$ cat config.mk
export PLATFORM = ihp-sg13g2
export DESIGN_NAME = uart_tx_arbiter_flat
export DESIGN_NICKNAME = d
export VERILOG_FILES = /design/src/rtl/uart_tx_arbiter_if.sv /design/src/rtl/uart_tx_arbiter.sv /design/src/flat_wrapper.sv
export SDC_FILE = /design/constraint.sdc
export NUM_CORES = 1
export LEC_CHECK = 0
export BUFFER_PORTS_ARGS = -buffer_cell sg13g2_buf_4
export CORE_AREA = 18 18 81 84
export CTS_CLUSTER_DIAMETER = 80
export CTS_CLUSTER_SIZE = 8
export DETAILED_ROUTE_END_ITERATION = 7
export DIE_AREA = 0 0 99 102
export GPL_TIMING_DRIVEN = 1
export HOLD_SLACK_MARGIN = 0.06
export PLACE_DENSITY = 0.71
export SETUP_SLACK_MARGIN = 0.3
export SLEW_MARGIN = 15
export SYNTH_ARGS = -nofsm -noshare
export SYNTH_HDL_FRONTEND = slang
export SYNTH_SLANG_ARGS = --single-unit
$ cat constraint.sdc
create_clock -name clk -period 1.2 [get_ports clk]
set_clock_uncertainty 0.05 [all_clocks]
set_input_delay 0.24 -clock clk [delete_from_list [all_inputs] [get_ports clk]]
set_output_delay 0.24 -clock clk [all_outputs]
set_load 0.05 [all_outputs]
$ cat src/rtl/uart_tx_arbiter_if.sv
// uart_tx_arbiter_if: producer and UART byte handshakes shared by uart_tx_arbiter
interface uart_tx_arbiter_if #(
   parameter int NUM_REQ = 2
);
   localparam int GW = NUM_REQ > 1 ? $clog2(NUM_REQ) : 1;
   logic [NUM_REQ-1:0]      req_valid;
   logic [NUM_REQ-1:0][7:0] req_data;
   logic [NUM_REQ-1:0]      req_ready;
   logic                    uart_out_valid;
   logic [7:0]              uart_out_data;
   logic                    uart_out_ready;
   logic [GW-1:0]           grant_id;
   logic                    busy;
   modport master (
      output req_valid, req_data, uart_out_ready,
      input  req_ready, uart_out_valid, uart_out_data, grant_id, busy
   );
   modport slave (
      input  req_valid, req_data, uart_out_ready,
      output req_ready, uart_out_valid, uart_out_data, grant_id, busy
   );
endinterface

$ cat src/rtl/uart_tx_arbiter.sv
// uart_tx_arbiter: round-robin, burst-limited sharing of the UART tx byte channel
module uart_tx_arbiter #(
   parameter int NUM_REQ   = 2,
   parameter int MAX_BURST = 16
) (
   input logic             clk,
   input logic             reset,
   uart_tx_arbiter_if.slave bus
);
   localparam int GW = NUM_REQ > 1 ? $clog2(NUM_REQ) : 1;
   localparam int BW = $clog2(MAX_BURST + 1);
   typedef enum logic {IDLE, GRANT} state_t;
   state_t        state, state_n;
   logic [GW-1:0] grant, last_grant, sel, idx;
   logic [BW-1:0] burst_count;
   logic          out_valid;
   logic [7:0]    out_data;
   logic          g_valid, g_ready, req_xfer, uart_xfer, release_g;
   assign g_valid   = bus.req_valid[grant];
   assign g_ready   = !out_valid || bus.uart_out_ready;
   assign req_xfer  = state == GRANT && g_valid && g_ready;
   assign uart_xfer = out_valid && bus.uart_out_ready;
   assign release_g = state == GRANT && (!g_valid || (req_xfer && burst_count == BW'(MAX_BURST - 1)));
   // Pick the first valid requester after the last one served, wrapping around
   always_comb begin
      sel = '0;
      idx = '0;
      for (int k = NUM_REQ - 1; k >= 0; k--) begin
         idx = GW'((int'(last_grant) + 1 + k) % NUM_REQ);
         sel = bus.req_valid[idx] ? idx : sel;
      end
   end
   // Next state and the combinational ready to the granted requester
   always_comb begin
      state_n       = state;
      bus.req_ready = '0;
      if (state == IDLE) begin
         state_n = |bus.req_valid ? GRANT : IDLE;
      end else begin
         bus.req_ready[grant] = g_ready;
         state_n = release_g ? IDLE : GRANT;
      end
   end
   // State register
   always_ff @(posedge clk) state <= !reset ? IDLE : state_n;
   // Grant, fairness pointer and burst accounting
   always_ff @(posedge clk) begin
      if (!reset) begin
         grant       <= '0;
         last_grant  <= GW'(NUM_REQ - 1);
         burst_count <= '0;
      end else begin
         if (state == IDLE && |bus.req_valid) begin
            grant       <= sel;
            burst_count <= '0;
         end else if (req_xfer) begin
            burst_count <= burst_count + BW'(1);
         end
         if (release_g) last_grant <= grant;
      end
   end
   // One-entry output stage; a refill on the draining edge keeps it full
   always_ff @(posedge clk) begin
      if (!reset) begin
         out_valid <= 1'b0;
         out_data  <= '0;
      end else if (req_xfer) begin
         out_valid <= 1'b1;
         out_data  <= bus.req_data[grant];
      end else if (uart_xfer) begin
         out_valid <= 1'b0;
      end
   end
   assign bus.uart_out_valid = out_valid;
   assign bus.uart_out_data  = out_data;
   assign bus.grant_id       = grant;
   assign bus.busy           = state == GRANT || out_valid;
endmodule
$ cat src/flat_wrapper.sv
// flat-port wrapper written by rule: the top's interface ports become plain ports
module uart_tx_arbiter_flat 
#(
   parameter int NUM_REQ   = 2,
   parameter int MAX_BURST = 16
)
  (clk, reset, bus_req_valid, bus_req_data, bus_uart_out_ready, bus_req_ready, bus_uart_out_valid, bus_uart_out_data, bus_grant_id, bus_busy);
  uart_tx_arbiter_if #(.NUM_REQ(NUM_REQ)) bus_i ();
  input logic clk;
  input logic reset;
  input wire logic [$bits(bus_i.req_valid)-1:0] bus_req_valid;
  input wire logic [$bits(bus_i.req_data)-1:0] bus_req_data;
  input wire logic [$bits(bus_i.uart_out_ready)-1:0] bus_uart_out_ready;
  output wire logic [$bits(bus_i.req_ready)-1:0] bus_req_ready;
  output wire logic [$bits(bus_i.uart_out_valid)-1:0] bus_uart_out_valid;
  output wire logic [$bits(bus_i.uart_out_data)-1:0] bus_uart_out_data;
  output wire logic [$bits(bus_i.grant_id)-1:0] bus_grant_id;
  output wire logic [$bits(bus_i.busy)-1:0] bus_busy;
  assign bus_i.req_valid = bus_req_valid;
  assign bus_i.req_data = bus_req_data;
  assign bus_i.uart_out_ready = bus_uart_out_ready;
  assign bus_req_ready = bus_i.req_ready;
  assign bus_uart_out_valid = bus_i.uart_out_valid;
  assign bus_uart_out_data = bus_i.uart_out_data;
  assign bus_grant_id = bus_i.grant_id;
  assign bus_busy = bus_i.busy;
  uart_tx_arbiter #(.NUM_REQ(NUM_REQ), .MAX_BURST(MAX_BURST)) u_core (.clk(clk), .reset(reset), .bus(bus_i));
endmodule
[Word-level counts from Yosys, hierarchy flattened]
Cells that the tools add are included.
Storage, ports and cells
  bits in registers: 17
  bits of input ports: 21
Operators by class
  add/sub/neg operators: 3
  $lt $le $gt $ge: 4
  eq/ne operators: 1
  mux-type cells: 18
  bitwise operators: 3
  reduce and logical (&&, ||, !) cells: 15
Operator list (number)
  $mux 8: 2
  $mux 1: 14
  $logic_and 1x1->1: 7
  $lt 1x2->1 const B: 3
  $add 5x1->5 const B: 1
  $eq 5x4->1 const B: 1
  $reduce_or 2->1: 2
  $logic_or 1x1->1: 3
  $add 1x1->1 const B: 2
  $and 2x2->2: 1
  $logic_not 1->1: 2
  $mux 2: 1
  $not 1->1: 2
  $reduce_bool 2->1: 1
  $demux 1 s1: 1
  $ge 1x1->1 const B: 1

[Logic depth before layout (Yosys ltp)]
  depth after elaboration: 9
  depth in mapped cells: 5
  gate-level depth less buffers: 4

[Worst setup path after synthesis]
OpenSTA, ideal clock, no wires.
  kind: reg2out
  from: register u_core.grant (netlist: u_core.bus.grant_id)
  to: output bus_req_ready[0]
  data arrival time: 0.878 ns
  data required time: 0.910 ns
  slack: 0.032 ns
  stages on the path, launching flop included: 3
  path buffers: 1
  cell sequence: dfrbpq_1 > buf_1 > nor2_1
Between the ends
  cells in the longest elaborated chain, start to end: 6
RTL lines
  start: declaration: line uart_tx_arbiter.sv:14  | logic [GW-1:0] grant, last_grant, sel, idx;
  start signal: assignment: line uart_tx_arbiter.sv:54  | grant <= sel;
  $lt 1x2->1 (not written as such) or $ge 1x1->1 (tied branches): line uart_tx_arbiter.sv:40  | bus.req_ready[grant] = g_ready;
  $logic_and 1x1->1 (not written as such): line uart_tx_arbiter.sv:40
  $mux 1 (not written as such): line uart_tx_arbiter.sv:40
  $demux 1 s1 *: line uart_tx_arbiter.sv:40
  $and 2x2->2 (no source line) *
  $mux 2 *: line uart_tx_arbiter.sv:37  | if (state == IDLE) begin
  end: declaration: line flat_wrapper.sv:14  | output wire logic [$bits(bus_i.req_ready)-1:0] bus_req_ready;
Every way passes the cells marked *; elsewhere a longest branch is shown, timed or not.

[Final worst setup path]
  from: register u_core.grant (netlist: u_core.bus.grant_id)
  to: register u_core.out_data[5] (netlist: u_core.bus.uart_out_data[5])
Between the ends
  cells in the longest elaborated chain, start to end: 4
RTL lines
  $mux 1 (not written as such) (2 in a row): line uart_tx_arbiter.sv:19  | assign g_valid = bus.req_valid[grant];
  $logic_and 1x1->1 (2 in a row): line uart_tx_arbiter.sv:21  | assign req_xfer = state == GRANT && g_valid && g_ready;
  end signal: assignment: line uart_tx_arbiter.sv:69  | out_data <= bus.req_data[grant];
  end: declaration: line uart_tx_arbiter.sv:17  | logic [7:0] out_data;
Parallel ways exist; a longest one is shown, timed or not. The select of a mux whose other input is x is not followed.
A chain may end at the register's enable or synchronous reset.

==> metrics.md <==
| Metric | Value |
|---|---|
| Worst path slowest cell | `dfrbpq_2` |
| Final nets | `190` |
| GP Congestion | `0.458` |
| IO Pins | `34` |
| Total CTS buffers | `5` |
| RSZ-0062 raised after global routing | `yes` |
| Largest buffer count on any clock path | `2` |
| Worst hold stages | `3` |
| Vias in the first global route | `857` |
| Global-route wire length before repair | `5750 um` |
| Max_cap viols | `0` |
| Port buffer count | `33` |
| Initial core utilization | `42.6%` |
| CP max stage delay | `0.23 ns` |
| Detail Route Antenna Nets | `0` |
| Max H-tree Level | `2` |
| Max frequency | `934 MHz` |
| Syn Inst Count | `97` |
| Yosys cell types | `24` |
| Commonest non-fill, non-tap cells in the layout | `31 x buf_4, 17 x tiehi, 13 x nor2_1, 12 x dfrbpq_1` |
| Final Slew Violations | `0` |
| Vias/cell | `4.95` |
| Net Sw Power | `0.000301 W` |
| Die Area | `10100 um2` |
| Slew headroom | `90.7%` |
| Cell Area, Synth | `1710 um2` |
| Initial antenna violation count | `0` |
| Row count | `17` |
| CP Buf/Inv Count | `2` |
| Stages on worst setup path | `6` |
| Post-place setup slack | `0.0648 ns` |
| First DRT Iteration DRCs | `52` |
| Final setup fails | `0` |
| Gate power share | `22.1%` |
| Core Region | `4010 um2` |
| Post-route setup slack | `0.130 ns` |
| Layout area overhead | `52.9%` |
| Vias after detailed routing | `841` |
| Clk sink count | `17` |
| VDD IR-drop max | `0.00465 V` |
| GR Overflow Total | `0` |
| Int Pwr | `0.00105 W` |
| Crit path cell chain | `mux2_2 > nand3_1 > buf_2 > buf_2 > nor2b_2 > nor3_2` |
| Largest net degree at the start of global routing | `9` |
| HPWL Detailed | `2900 um` |
| Register share of total power | `61.0%` |
| Sequential area share after synthesis | `48.7%` |
| DRC Markers | `0` |
| Most common cell after layout, fill and taps aside | `buf_4` |
| Final Cycle Share | `89.2%` |
| Latest clock arrival within the worst-skew pair | `0.19 ns` |
| Flops & latches, synth | `17` |
| Sw frac | `22.3%` |
| Chip width | `99 um` |
| Fin cells | `170` |
| Average size of a mapped cell | `17.6 um2` |
| Die Y | `102 um` |
| Tapcells | `0` |
| WP data required | `1.22 ns` |
| Least-Margin Pin Slew | `0.233 ns` |
| Crit Path Max Fanout | `6` |
| Ys Warns | `1` |
| Avg WL per Cell | `22.3 um` |
| Final WL | `3790 um` |
| Share of layout cells above drive strength 1 | `43.5%` |
| Final worst path period need | `1.07 ns` |
| Max-fanout violation count | `0` |
| CP Class | `flop to flop` |
| Worst hold slack | `0.228 ns` |
| TritonCTS clock tree | `done` |
| Antenna diodes | `0` |
| Status | `complete, no violations` |
| CTS root buffer | `buf_2` |
| Worst EP arrival | `1.09 ns` |
| Power Density | `516 nW/um2` |
| Startpoint Class | `flop` |
| Critical path's top delay family | `simple AND/OR/NAND/NOR gates` |
| Critical Path Most Common Cell | `buf_2` |
| Pleak | `109 nW` |
| Type of the most critical hold path | `primary input to flop` |
| GRT Overall Usage | `5.51%` |
| Part of the power in the clock network | `16.8%` |
| Reg2Reg Depth | `6` |
| Total power | `0.00135 W` |
| CTS clk-pin slew, worst paths | `0.06 ns` |
| TritonRoute pass-1 iters | `4` |
| CP Capture Type | `flop` |
| Inst Count DP | `151` |
| Setup tns final | `0 ns` |
| Hold Vio Cnt, Final | `0` |
## registers in the layout (all words and copies together) (netlist names)
| name | count |
|---|---|
| u_core.burst_count | 5 |
| u_core.bus.uart_out_valid | 1 |
| u_core.last_grant | 1 |
| u_core.state | 1 |
| u_core.bus.uart_out_data | 8 |
| u_core.bus.grant_id | 1 |
## per-stage QoR
stage | utilization [%] | cell area (um2)
2_1_floorplan | - | 1860
3_3_place_gp | 59.0 | 2370
3_5_place_dp | 59.0 | 2370
4_1_cts | 64.0 | 2570
5_1_grt | 65.2 | 2610
6_report | 65.2 | 2610
## worst paths after layout
check	from	endpoint	slack [ns]
setup reg to reg	u_core.bus.grant_id	u_core.bus.uart_out_data[5]	0.13
setup / recovery	u_core.bus.grant_id	u_core.bus.uart_out_data[5]	0.13
hold / removal	bus_req_valid[1]	u_core.state	0.23
hold reg to reg	u_core.bus.uart_out_data[2]	u_core.bus.uart_out_data[2]	0.26
## logic make-up after synthesis
logic type,after synthesis,synth area share [%]
compound gates,8,4.35
xor+xnor,3,2.55
buf+inv,8,3.93
flops,17,48.7
mux,10,10.7
other cells,1,0.425
simple gates,50,29.3
## layout make-up
cell class | instances | area [um2]
clock buffers | 5 | 45.4
multi-input cells | 71 | 844
fillers | 194 | 1400
tie cells | 17 | 123
inverters | 3 | 16.3
clock inverters | 3 | 16.3
repair buffers | 54 | 726
flip-flops and latches | 17 | 842
## per-layer routing
metal	global-route usage, %	routed length (um)
Metal5	0	0
Metal4	0	52
Metal3	8.06	1510
Metal2	14.6	2230
## cells in the mapped netlist
cell type	n	area, um2
nor3_1	2	18.1
nor2b_1	9	81.6
nand4_1	3	32.7
nand2b_1	3	27.2
inv_1	3	16.3
dfrbpq_1	17	833
tiehi	1	7.26
a21oi_1	3	27.2
nand3_1	2	18.1
o21ai_1	4	36.3
nand2_1	4	29.0
a22oi_1	1	10.8
mux2_1	9	163
and4_1	1	14.5
buf_1	3	21.8
and3_1	1	12.7
xor2_1	2	29.0
or3_1	2	25.4
xnor2_1	1	14.5
or2_1	1	9.07
mux2_2	1	20.0
nor3_2	8	131
nor2_1	14	102
buf_4	2	29.0
## power groups by stage
stage / Sequential [W] / Clock, W / Combinational (W)
after detailed placement: 0.000833 / 0 / 0.000261
after global placement: 0.000833 / 0 / 0.000256
after CTS: 0.000821 / 0.000234 / 0.000288
final: 0.000823 / 0.000227 / 0.000299
after global routing: 0.000824 / 0.000270 / 0.000316
after floorplan: 0.000868 / 0 / 0.000124
## tightest hold or removal path: stages
cell	delay, ns
buf_4	0.06
nor3_1	0.09
nor3_1	0.05
## what timing repair did
action | CTS | global route
gates resized for setup | 13 | 8
hold buffers | 0 | 0
endpoints found under the setup margin | 17 | 23
setup buffers | 9 | 2
pin swaps | 7 | 2
(Power assumes the default switching activity.)
